--- src/rtl/janus_cube_pkg.sv ---
// Shared types and constants for the Janus cube tile sequencer.
package janus_cube_pkg;

    localparam int unsigned DIM_W  = 16;
    localparam int unsigned IDX_W  = 16;
    localparam int unsigned INST_W = 48;

    localparam int unsigned M_LSB = 0;
    localparam int unsigned K_LSB = 16;
    localparam int unsigned N_LSB = 32;

    localparam int unsigned CTRL_START = 0;
    localparam int unsigned CTRL_RESET = 1;

    typedef enum logic [1:0] {
        ST_IDLE  = 2'd0,
        ST_LOAD  = 2'd1,
        ST_ISSUE = 2'd2
    } seq_state_e;

    // Entry indices are carried at full index width; the top truncates to ENTRY_W.
    typedef struct packed {
        logic [DIM_W-1:0] m;
        logic [DIM_W-1:0] n;
        logic [DIM_W-1:0] k;
        logic [IDX_W-1:0] l0a;
        logic [IDX_W-1:0] l0b;
        logic             first_k;
        logic             last_k;
    } uop_t;

    // Ceiling division by the tile size, one extra bit so 65535 cannot wrap.
    function automatic logic [DIM_W:0] tile_count(input logic [DIM_W-1:0] dim,
                                                  input int unsigned     tile_lg);
        logic [DIM_W:0] sum;
        sum = {1'b0, dim} + (DIM_W+1)'((1 << tile_lg) - 1);
        return sum >> tile_lg;
    endfunction

endpackage

--- src/rtl/janus_cube_inst_fifo.sv ---
// Instruction queue for the tile sequencer: show-ahead synchronous FIFO with flush.
module janus_cube_inst_fifo #(
    parameter int unsigned DEPTH = 4,
    parameter int unsigned WIDTH = 48
) (
    input  logic             clk,
    input  logic             rst,
    input  logic             flush,
    input  logic             push,
    input  logic [WIDTH-1:0] wdata,
    input  logic             pop,
    output logic [WIDTH-1:0] rdata,
    output logic             full,
    output logic             empty
);

    localparam int unsigned AW = $clog2(DEPTH);

    logic [WIDTH-1:0] mem_q [DEPTH];
    logic [AW-1:0]    wptr_q;
    logic [AW-1:0]    rptr_q;
    logic [AW:0]      count_q;
    logic [AW:0]      count_d;
    logic             full_q;
    logic             empty_q;
    logic             push_ok;
    logic             pop_ok;

    // Full is judged on current occupancy, so a same-cycle pop never admits a push.
    assign push_ok = push && !full_q;
    assign pop_ok  = pop && !empty_q;

    always_comb begin
        count_d = count_q + (AW+1)'(push_ok) - (AW+1)'(pop_ok);
    end

    always_ff @(posedge clk) begin
        if (rst || flush) begin
            wptr_q  <= '0;
            rptr_q  <= '0;
            count_q <= '0;
            full_q  <= 1'b0;
            empty_q <= 1'b1;
        end else begin
            if (push_ok) wptr_q <= wptr_q + AW'(1);
            if (pop_ok)  rptr_q <= rptr_q + AW'(1);
            count_q <= count_d;
            full_q  <= (count_d == (AW+1)'(DEPTH));
            empty_q <= (count_d == '0);
        end
    end

    always_ff @(posedge clk) begin
        if (push_ok) mem_q[wptr_q] <= wdata;
    end

    assign rdata = mem_q[rptr_q];
    assign full  = full_q;
    assign empty = empty_q;

endmodule

--- src/rtl/janus_cube_tile_seq.sv ---
// Janus cube tile sequencer: queues MATMUL instructions and issues k/n/m-ordered tile uops.
// Optional build macro JANUS_CUBE_SEQ_STATS_EN adds accepted-uop and stall counters.
module janus_cube_tile_seq
    import janus_cube_pkg::*;
#(
    parameter int unsigned ARRAY_SIZE = 16,
    parameter int unsigned QDEPTH     = 4,
    parameter int unsigned ENTRY_W    = 6
) (
    input  logic               clk,
    input  logic               rst,
    input  logic               ctrl_reset,
    input  logic               ctrl_start,
    input  logic               inst_valid,
    input  logic [63:0]        inst_data,
    output logic               inst_ready,
    output logic               uop_valid,
    input  logic               uop_ready,
    output logic [15:0]        uop_m,
    output logic [15:0]        uop_n,
    output logic [15:0]        uop_k,
    output logic [ENTRY_W-1:0] uop_l0a,
    output logic [ENTRY_W-1:0] uop_l0b,
    output logic               uop_first_k,
    output logic               uop_last_k,
    output logic               done,
    output logic               busy,
    output logic               queue_full,
    output logic               queue_empty
`ifdef JANUS_CUBE_SEQ_STATS_EN
    ,
    output logic [31:0]        stat_uops,
    output logic [31:0]        stat_stall
`endif
);

    localparam int unsigned ARRAY_LG = $clog2(ARRAY_SIZE);

    logic              rst_all;
    logic [INST_W-1:0] head;
    logic              q_full;
    logic              q_empty;
    logic              pop_c;

    seq_state_e        state_q;
    logic              done_q;
    logic              valid_q;
    uop_t              uop_q;
    logic [DIM_W-1:0]  mt_q;
    logic [DIM_W-1:0]  nt_q;
    logic [DIM_W-1:0]  kt_q;

    logic [DIM_W:0]    ld_mt_c;
    logic [DIM_W:0]    ld_nt_c;
    logic [DIM_W:0]    ld_kt_c;
    logic              ld_zero_c;
    uop_t              uop_first_c;
    uop_t              uop_next_c;
    logic              last_c;
    logic              fire_c;
    logic              unused_c;

    assign rst_all = rst | ctrl_reset;
    assign fire_c  = valid_q && uop_ready;

    janus_cube_inst_fifo #(
        .DEPTH (QDEPTH),
        .WIDTH (INST_W)
    ) u_fifo (
        .clk   (clk),
        .rst   (rst),
        .flush (ctrl_reset),
        .push  (inst_valid),
        .wdata (inst_data[INST_W-1:0]),
        .pop   (pop_c),
        .rdata (head),
        .full  (q_full),
        .empty (q_empty)
    );

    // Decode the queue head into tile counts and the first uop of the instruction.
    always_comb begin
        ld_mt_c   = tile_count(head[M_LSB +: DIM_W], ARRAY_LG);
        ld_kt_c   = tile_count(head[K_LSB +: DIM_W], ARRAY_LG);
        ld_nt_c   = tile_count(head[N_LSB +: DIM_W], ARRAY_LG);
        ld_zero_c = (ld_mt_c == '0) || (ld_kt_c == '0) || (ld_nt_c == '0);
        pop_c     = (state_q == ST_LOAD) && !q_empty;
        uop_first_c         = '0;
        uop_first_c.first_k = 1'b1;
        uop_first_c.last_k  = (ld_kt_c == (DIM_W+1)'(1));
    end

    // Successor uop in k-innermost, then n, then m order.
    always_comb begin
        logic             k_wrap;
        logic             n_wrap;
        logic [DIM_W-1:0] nm;
        logic [DIM_W-1:0] nn;
        logic [DIM_W-1:0] nk;
        logic [31:0]      a_lin;
        logic [31:0]      b_lin;
        k_wrap = (uop_q.k == kt_q - DIM_W'(1));
        n_wrap = (uop_q.n == nt_q - DIM_W'(1));
        last_c = k_wrap && n_wrap && (uop_q.m == mt_q - DIM_W'(1));
        nk     = k_wrap ? '0 : uop_q.k + DIM_W'(1);
        nn     = k_wrap ? (n_wrap ? '0 : uop_q.n + DIM_W'(1)) : uop_q.n;
        nm     = (k_wrap && n_wrap) ? uop_q.m + DIM_W'(1) : uop_q.m;
        a_lin  = 32'(nm) * 32'(kt_q) + 32'(nk);
        b_lin  = 32'(nk) * 32'(nt_q) + 32'(nn);
        uop_next_c.m       = nm;
        uop_next_c.n       = nn;
        uop_next_c.k       = nk;
        uop_next_c.l0a     = IDX_W'(a_lin);
        uop_next_c.l0b     = IDX_W'(b_lin);
        uop_next_c.first_k = k_wrap;
        uop_next_c.last_k  = (nk == kt_q - DIM_W'(1));
    end

    always_ff @(posedge clk) begin
        if (rst_all) begin
            state_q <= ST_IDLE;
            done_q  <= 1'b0;
            valid_q <= 1'b0;
            uop_q   <= '0;
            mt_q    <= '0;
            nt_q    <= '0;
            kt_q    <= '0;
        end else begin
            unique case (state_q)
                ST_IDLE: begin
                    if (ctrl_start) begin
                        done_q  <= 1'b0;
                        state_q <= ST_LOAD;
                    end
                end
                ST_LOAD: begin
                    if (q_empty) begin
                        done_q  <= 1'b1;
                        state_q <= ST_IDLE;
                    end else if (!ld_zero_c) begin
                        mt_q    <= DIM_W'(ld_mt_c);
                        nt_q    <= DIM_W'(ld_nt_c);
                        kt_q    <= DIM_W'(ld_kt_c);
                        uop_q   <= uop_first_c;
                        valid_q <= 1'b1;
                        state_q <= ST_ISSUE;
                    end
                end
                ST_ISSUE: begin
                    if (fire_c) begin
                        if (last_c) begin
                            valid_q <= 1'b0;
                            state_q <= ST_LOAD;
                        end else begin
                            uop_q <= uop_next_c;
                        end
                    end
                end
                default: state_q <= ST_IDLE;
            endcase
        end
    end

`ifdef JANUS_CUBE_SEQ_STATS_EN
    logic [31:0] stat_uops_q;
    logic [31:0] stat_stall_q;

    always_ff @(posedge clk) begin
        if (rst_all || ctrl_start) begin
            stat_uops_q  <= '0;
            stat_stall_q <= '0;
        end else begin
            if (fire_c)                 stat_uops_q  <= stat_uops_q + 32'd1;
            if (valid_q && !uop_ready)  stat_stall_q <= stat_stall_q + 32'd1;
        end
    end

    assign stat_uops  = stat_uops_q;
    assign stat_stall = stat_stall_q;
`else
    // Statistics counters are not built in this configuration.
`endif

    assign unused_c    = ^{inst_data[63:INST_W], uop_q.l0a, uop_q.l0b};

    assign inst_ready  = !q_full;
    assign queue_full  = q_full;
    assign queue_empty = q_empty;
    assign uop_valid   = valid_q;
    assign uop_m       = uop_q.m;
    assign uop_n       = uop_q.n;
    assign uop_k       = uop_q.k;
    assign uop_l0a     = uop_q.l0a[ENTRY_W-1:0];
    assign uop_l0b     = uop_q.l0b[ENTRY_W-1:0];
    assign uop_first_k = uop_q.first_k;
    assign uop_last_k  = uop_q.last_k;
    assign done        = done_q;
    assign busy        = (state_q != ST_IDLE);

endmodule
--- config.mk ---
export PLATFORM = asap7
export DESIGN_NAME = janus_cube_tile_seq
export DESIGN_NICKNAME = d
export VERILOG_FILES = /design/src/rtl/janus_cube_pkg.sv /design/src/rtl/janus_cube_inst_fifo.sv /design/src/rtl/janus_cube_tile_seq.sv
export SDC_FILE = /design/constraint.sdc
export NUM_CORES = 1
export LEC_CHECK = 0
export ABC_AREA = 1
export BUFFER_PORTS_ARGS = -buffer_cell BUFx2_ASAP7_75t_R
export CAP_MARGIN = 20
export CORE_ASPECT_RATIO = 1.5
export CORE_MARGIN = 1.2
export CORE_UTILIZATION = 60
export CORNER = BC
export CTS_BUF_LIST = BUFx2_ASAP7_75t_R BUFx4_ASAP7_75t_R BUFx8_ASAP7_75t_R
export DETAILED_ROUTE_END_ITERATION = 10
export MAX_ROUTING_LAYER = M5
export PLACE_DENSITY = 0.81
export SYNTH_ARGS = -nofsm -noshare
export SYNTH_HDL_FRONTEND = slang
export SYNTH_SLANG_ARGS = --single-unit
--- constraint.sdc ---
# times in ps, capacitances in fF
create_clock -name clk -period 905 [get_ports clk]
set_input_delay 181 -clock clk [delete_from_list [all_inputs] [get_ports clk]]
set_output_delay 181 -clock clk [all_outputs]
set_load 0.5 [all_outputs]
==> flow_metrics.env <==
export IMPL_grt_pass1_wl_mm=9.02
export IMPL_detail_route_wirelength_mm=5.68
export IMPL_rrSetupSlack_ps=56
export IMPL_critical_path_class="register to register"
export IMPL_vias_per_cell=7.40
export IMPL_drive_above_1_share=0.316
export IMPL_ctsRootBufferMaster="BUFx8"
export IMPL_slowest_stage="FAx1"
export IMPL_num_io_pins=138
export IMPL_cts_buffers_inserted=35
export IMPL_grt_usage=0.150
export IMPL_status="finished, final reports clean"
export IMPL_worstReg2RegEnd="uop_l0a[5]"
export IMPL_cp_end_kind="register"
export IMPL_drt_iter0_markers=323
export IMPL_drt_first_pass_iters=6
export IMPL_rsz0062_at_grt="false"
export IMPL_clk_latency_ps=64
export IMPL_cp_slowest_stage_delay_ps=92
export IMPL_tightest_slew_ps=244
export IMPL_fmax_mhz=1180
export IMPL_final_nets=2452
export IMPL_overflow=0
export IMPL_maxSlewHeadroom=0.237
export IMPL_htreeDepth=2
export IMPL_yosysSeqAreaShare=0.314
export IMPL_n_fill_cell=2480
export IMPL_cts_resized=0
export IMPL_hpwl_mm=4.24
export IMPL_final_max_slew_viol_count=0
export IMPL_ys_ff_latch=308
export IMPL_hold_ws_ps=37.2
export IMPL_io_buffers=121
export IMPL_min_delay_worst_endpoint="mt_q[8]"
export IMPL_hold_class="register to register"
export IMPL_drc=0
export IMPL_num_vias=19100
export IMPL_powerDensity_mw_per_mm2=4260
export IMPL_critPathLaunchType="register"
export IMPL_fin_crit_sh=0.938
export IMPL_async_reset_ff_frac=0
export IMPL_cts_setup_buffers=0
export IMPL_hold_depth=1
export IMPL_syn_to_final_growth_pct=5.48
export IMPL_r2r_cells=32
export IMPL_grt_start_max_net_pins=67
export IMPL_peakVddDrop_mv=1.47
export IMPL_avgSynthCellArea_um2=0.124
export IMPL_gp_congestion=0.644
export IMPL_required_ps=952
export IMPL_ant_nets=0
export IMPL_ys_flop_type="DFFHQNx1"
export IMPL_cts_tree="built"
export IMPL_finalSetupViolCount=0
export IMPL_arrival_ps=896
export IMPL_clkSinkCount=308
export IMPL_fin_crit_ps=849
export IMPL_path_max_fanout=12
export IMPL_start_util=0.609
export IMPL_wl_per_cell_um=2.20
export IMPL_diodes=0
export IMPL_rr_startpoint="nt_q[1]"
export IMPL_grt_pass1_vias=18100
export IMPL_fin_skew_ps=4.72
export IMPL_finish_utilization=0.642
export IMPL_setup_tns_ps=0
export IMPL_fp_dieH_um=29.2
export IMPL_p_leak_nw=200
export IMPL_final_hold_viol_count=0
export IMPL_path_clk_slew_ps=13
export IMPL_cts_buffer_depth=3
export IMPL_worst_path_most_repeated_cell="NAND2x1"
export IMPL_syn_inst=2311
export IMPL_hold_start="mt_q[8]"
export IMPL_hold_buffers=0
export IMPL_yosys_warnings=1
export IMPL_fp_dieArea_um2=590
export IMPL_syn_num_nets=2397
export IMPL_coreArea_um2=470
export IMPL_fp_row_count=98
export IMPL_setup_slack_ps=55.9
export IMPL_netlist_area_um2=286
export IMPL_yosysUniqueCellTypes=43
export IMPL_maxCapViolCount=0
export IMPL_die_w_um=20.2
export IMPL_dp_worst_setup_slack_ps=73.3
## sequential cells by signal (all words and copies together) (netlist names), 3 cells and up, named ones only
signal,flops
uop_k,16
uop_m,16
kt_q,13
uop_l0a,6
uop_l0b,6
u_fifo.mem_q,192
nt_q,13
uop_n,16
mt_q,13
u_fifo.count_q,3
## per-layer routing
| metal | track usage | vias to the layer above | wire, µm |
|---|---|---|---|
| M4 | 0.0237 | 114 | 471 |
| M7 | - | - | 0 |
| M5 | 0.0233 | 0 | 146 |
| M6 | - | 0 | 0 |
| M1 | - | 7608 | - |
| M3 | 0.260 | 914 | 3070 |
| M2 | 0.247 | 10500 | 2000 |
## worst max-delay path by stage
stage                  from         end  slack [ps]
floorplan           kt_q[0]  uop_l0a[5]         150
global placement    kt_q[2]  uop_l0a[5]          84
detailed placement  nt_q[1]  uop_l0a[5]          73
CTS                 nt_q[1]  uop_l0a[5]          64
global route        nt_q[1]  uop_l0a[5]          27
finish              nt_q[1]  uop_l0a[5]          56
## placed cells by master (no fill, tap or decap), types with 12 or more instances in the layout
cell type / n
INVx2: 14
AOI211x1: 12
AND4x1: 16
BUFx8: 45
OAI21x1: 86
OA21x2: 243
AND2x2: 122
INVx1: 191
AOI21x1: 79
BUFx3: 12
NAND2x1: 379
NOR3x1: 25
NAND3x1: 48
BUFx2: 131
AO21x1: 163
DFFHQNx1: 307
AND3x1: 67
FAx1: 16
XNOR2x2: 28
NAND2x2: 12
NOR2x1: 204
XOR2x2: 101
OA22x2: 15
AND5x1: 17
## logic make-up after synthesis
family                   after synthesis  share of synthesized area
buffers and inverters                319                     0.0643
AO/OA/AOI/OAI                        611                      0.225
AND/OR/NAND/NOR                      921                      0.310
XOR/XNOR                             134                     0.0753
flip-flops                           308                      0.314
adder cells (fa/ha/maj)               18                     0.0123
## cell usage after synthesis, types with 3 or more instances
library cell	instances	share of area
AND3x1	67	0.020
AND2x2	122	0.037
NAND3x2	4	0.0041
XNOR2x2	28	0.016
INVx1	192	0.029
OR2x2	6	0.0018
OAI21x1	86	0.035
AND4x1	16	0.0057
DFFHQNx1	308	0.31
NAND2x1	381	0.12
AOI211x1	12	0.0073
INVx2	9	0.0018
NOR2x2	8	0.0041
NOR3x1	25	0.014
FAx1	16	0.011
OA211x2	4	0.0016
OA22x2	15	0.0076
XNOR2x1	3	0.0018
XOR2x2	101	0.057
OR3x1	5	0.0015
NAND3x1	48	0.027
OR4x1	7	0.0025
AO21x1	163	0.050
AND5x1	17	0.0069
BUFx6f	4	0.0020
OA21x2	243	0.087
NAND2x2	10	0.0051
AOI21x1	79	0.032
BUFx2	98	0.025
BUFx3	12	0.0037
NOR2x1	204	0.062
## per-stage QoR
step	power [W]	area, µm²	std cells
final	0.00129	302	2586
after global routing	0.00132	302	2586
after detailed placement	0.000875	293	2525
after global placement	0.000871	293	2524
after CTS	0.00129	302	2586
after floorplan	0.000849	286	2311
## worst max-delay path, delay by kind of cell (launching register included)
kind	cells	cell delay [ps]
xor+xnor	5	158
fa+ha+maj	4	215
compound gates	3	37
simple gates	18	344
flops	1	49
buf+inv	2	18
## report_power, final
part	internal, W	switching, W	leakage [nW]
Sequential	0.000595	0.0000391	45.5
Combinational	0.000124	0.000102	147
Clock	0.000240	0.000186	7.53
Total	0.000959	0.000327	200
## final cells by class
| class | count | area, µm² | area share |
|---|---|---|---|
| multi-input cells | 1684 | 178 | 0.590 |
| flip-flops and latches | 308 | 89.8 | 0.297 |
| repair buffers | 135 | 10.2 | 0.0338 |
| inverters | 202 | 9.01 | 0.0298 |
| clock buffers | 55 | 8.60 | 0.0285 |
| well taps | 196 | 5.72 | 0.0189 |
| clock inverters | 6 | 0.394 | 0.00130 |
(Power assumes the default switching activity.)
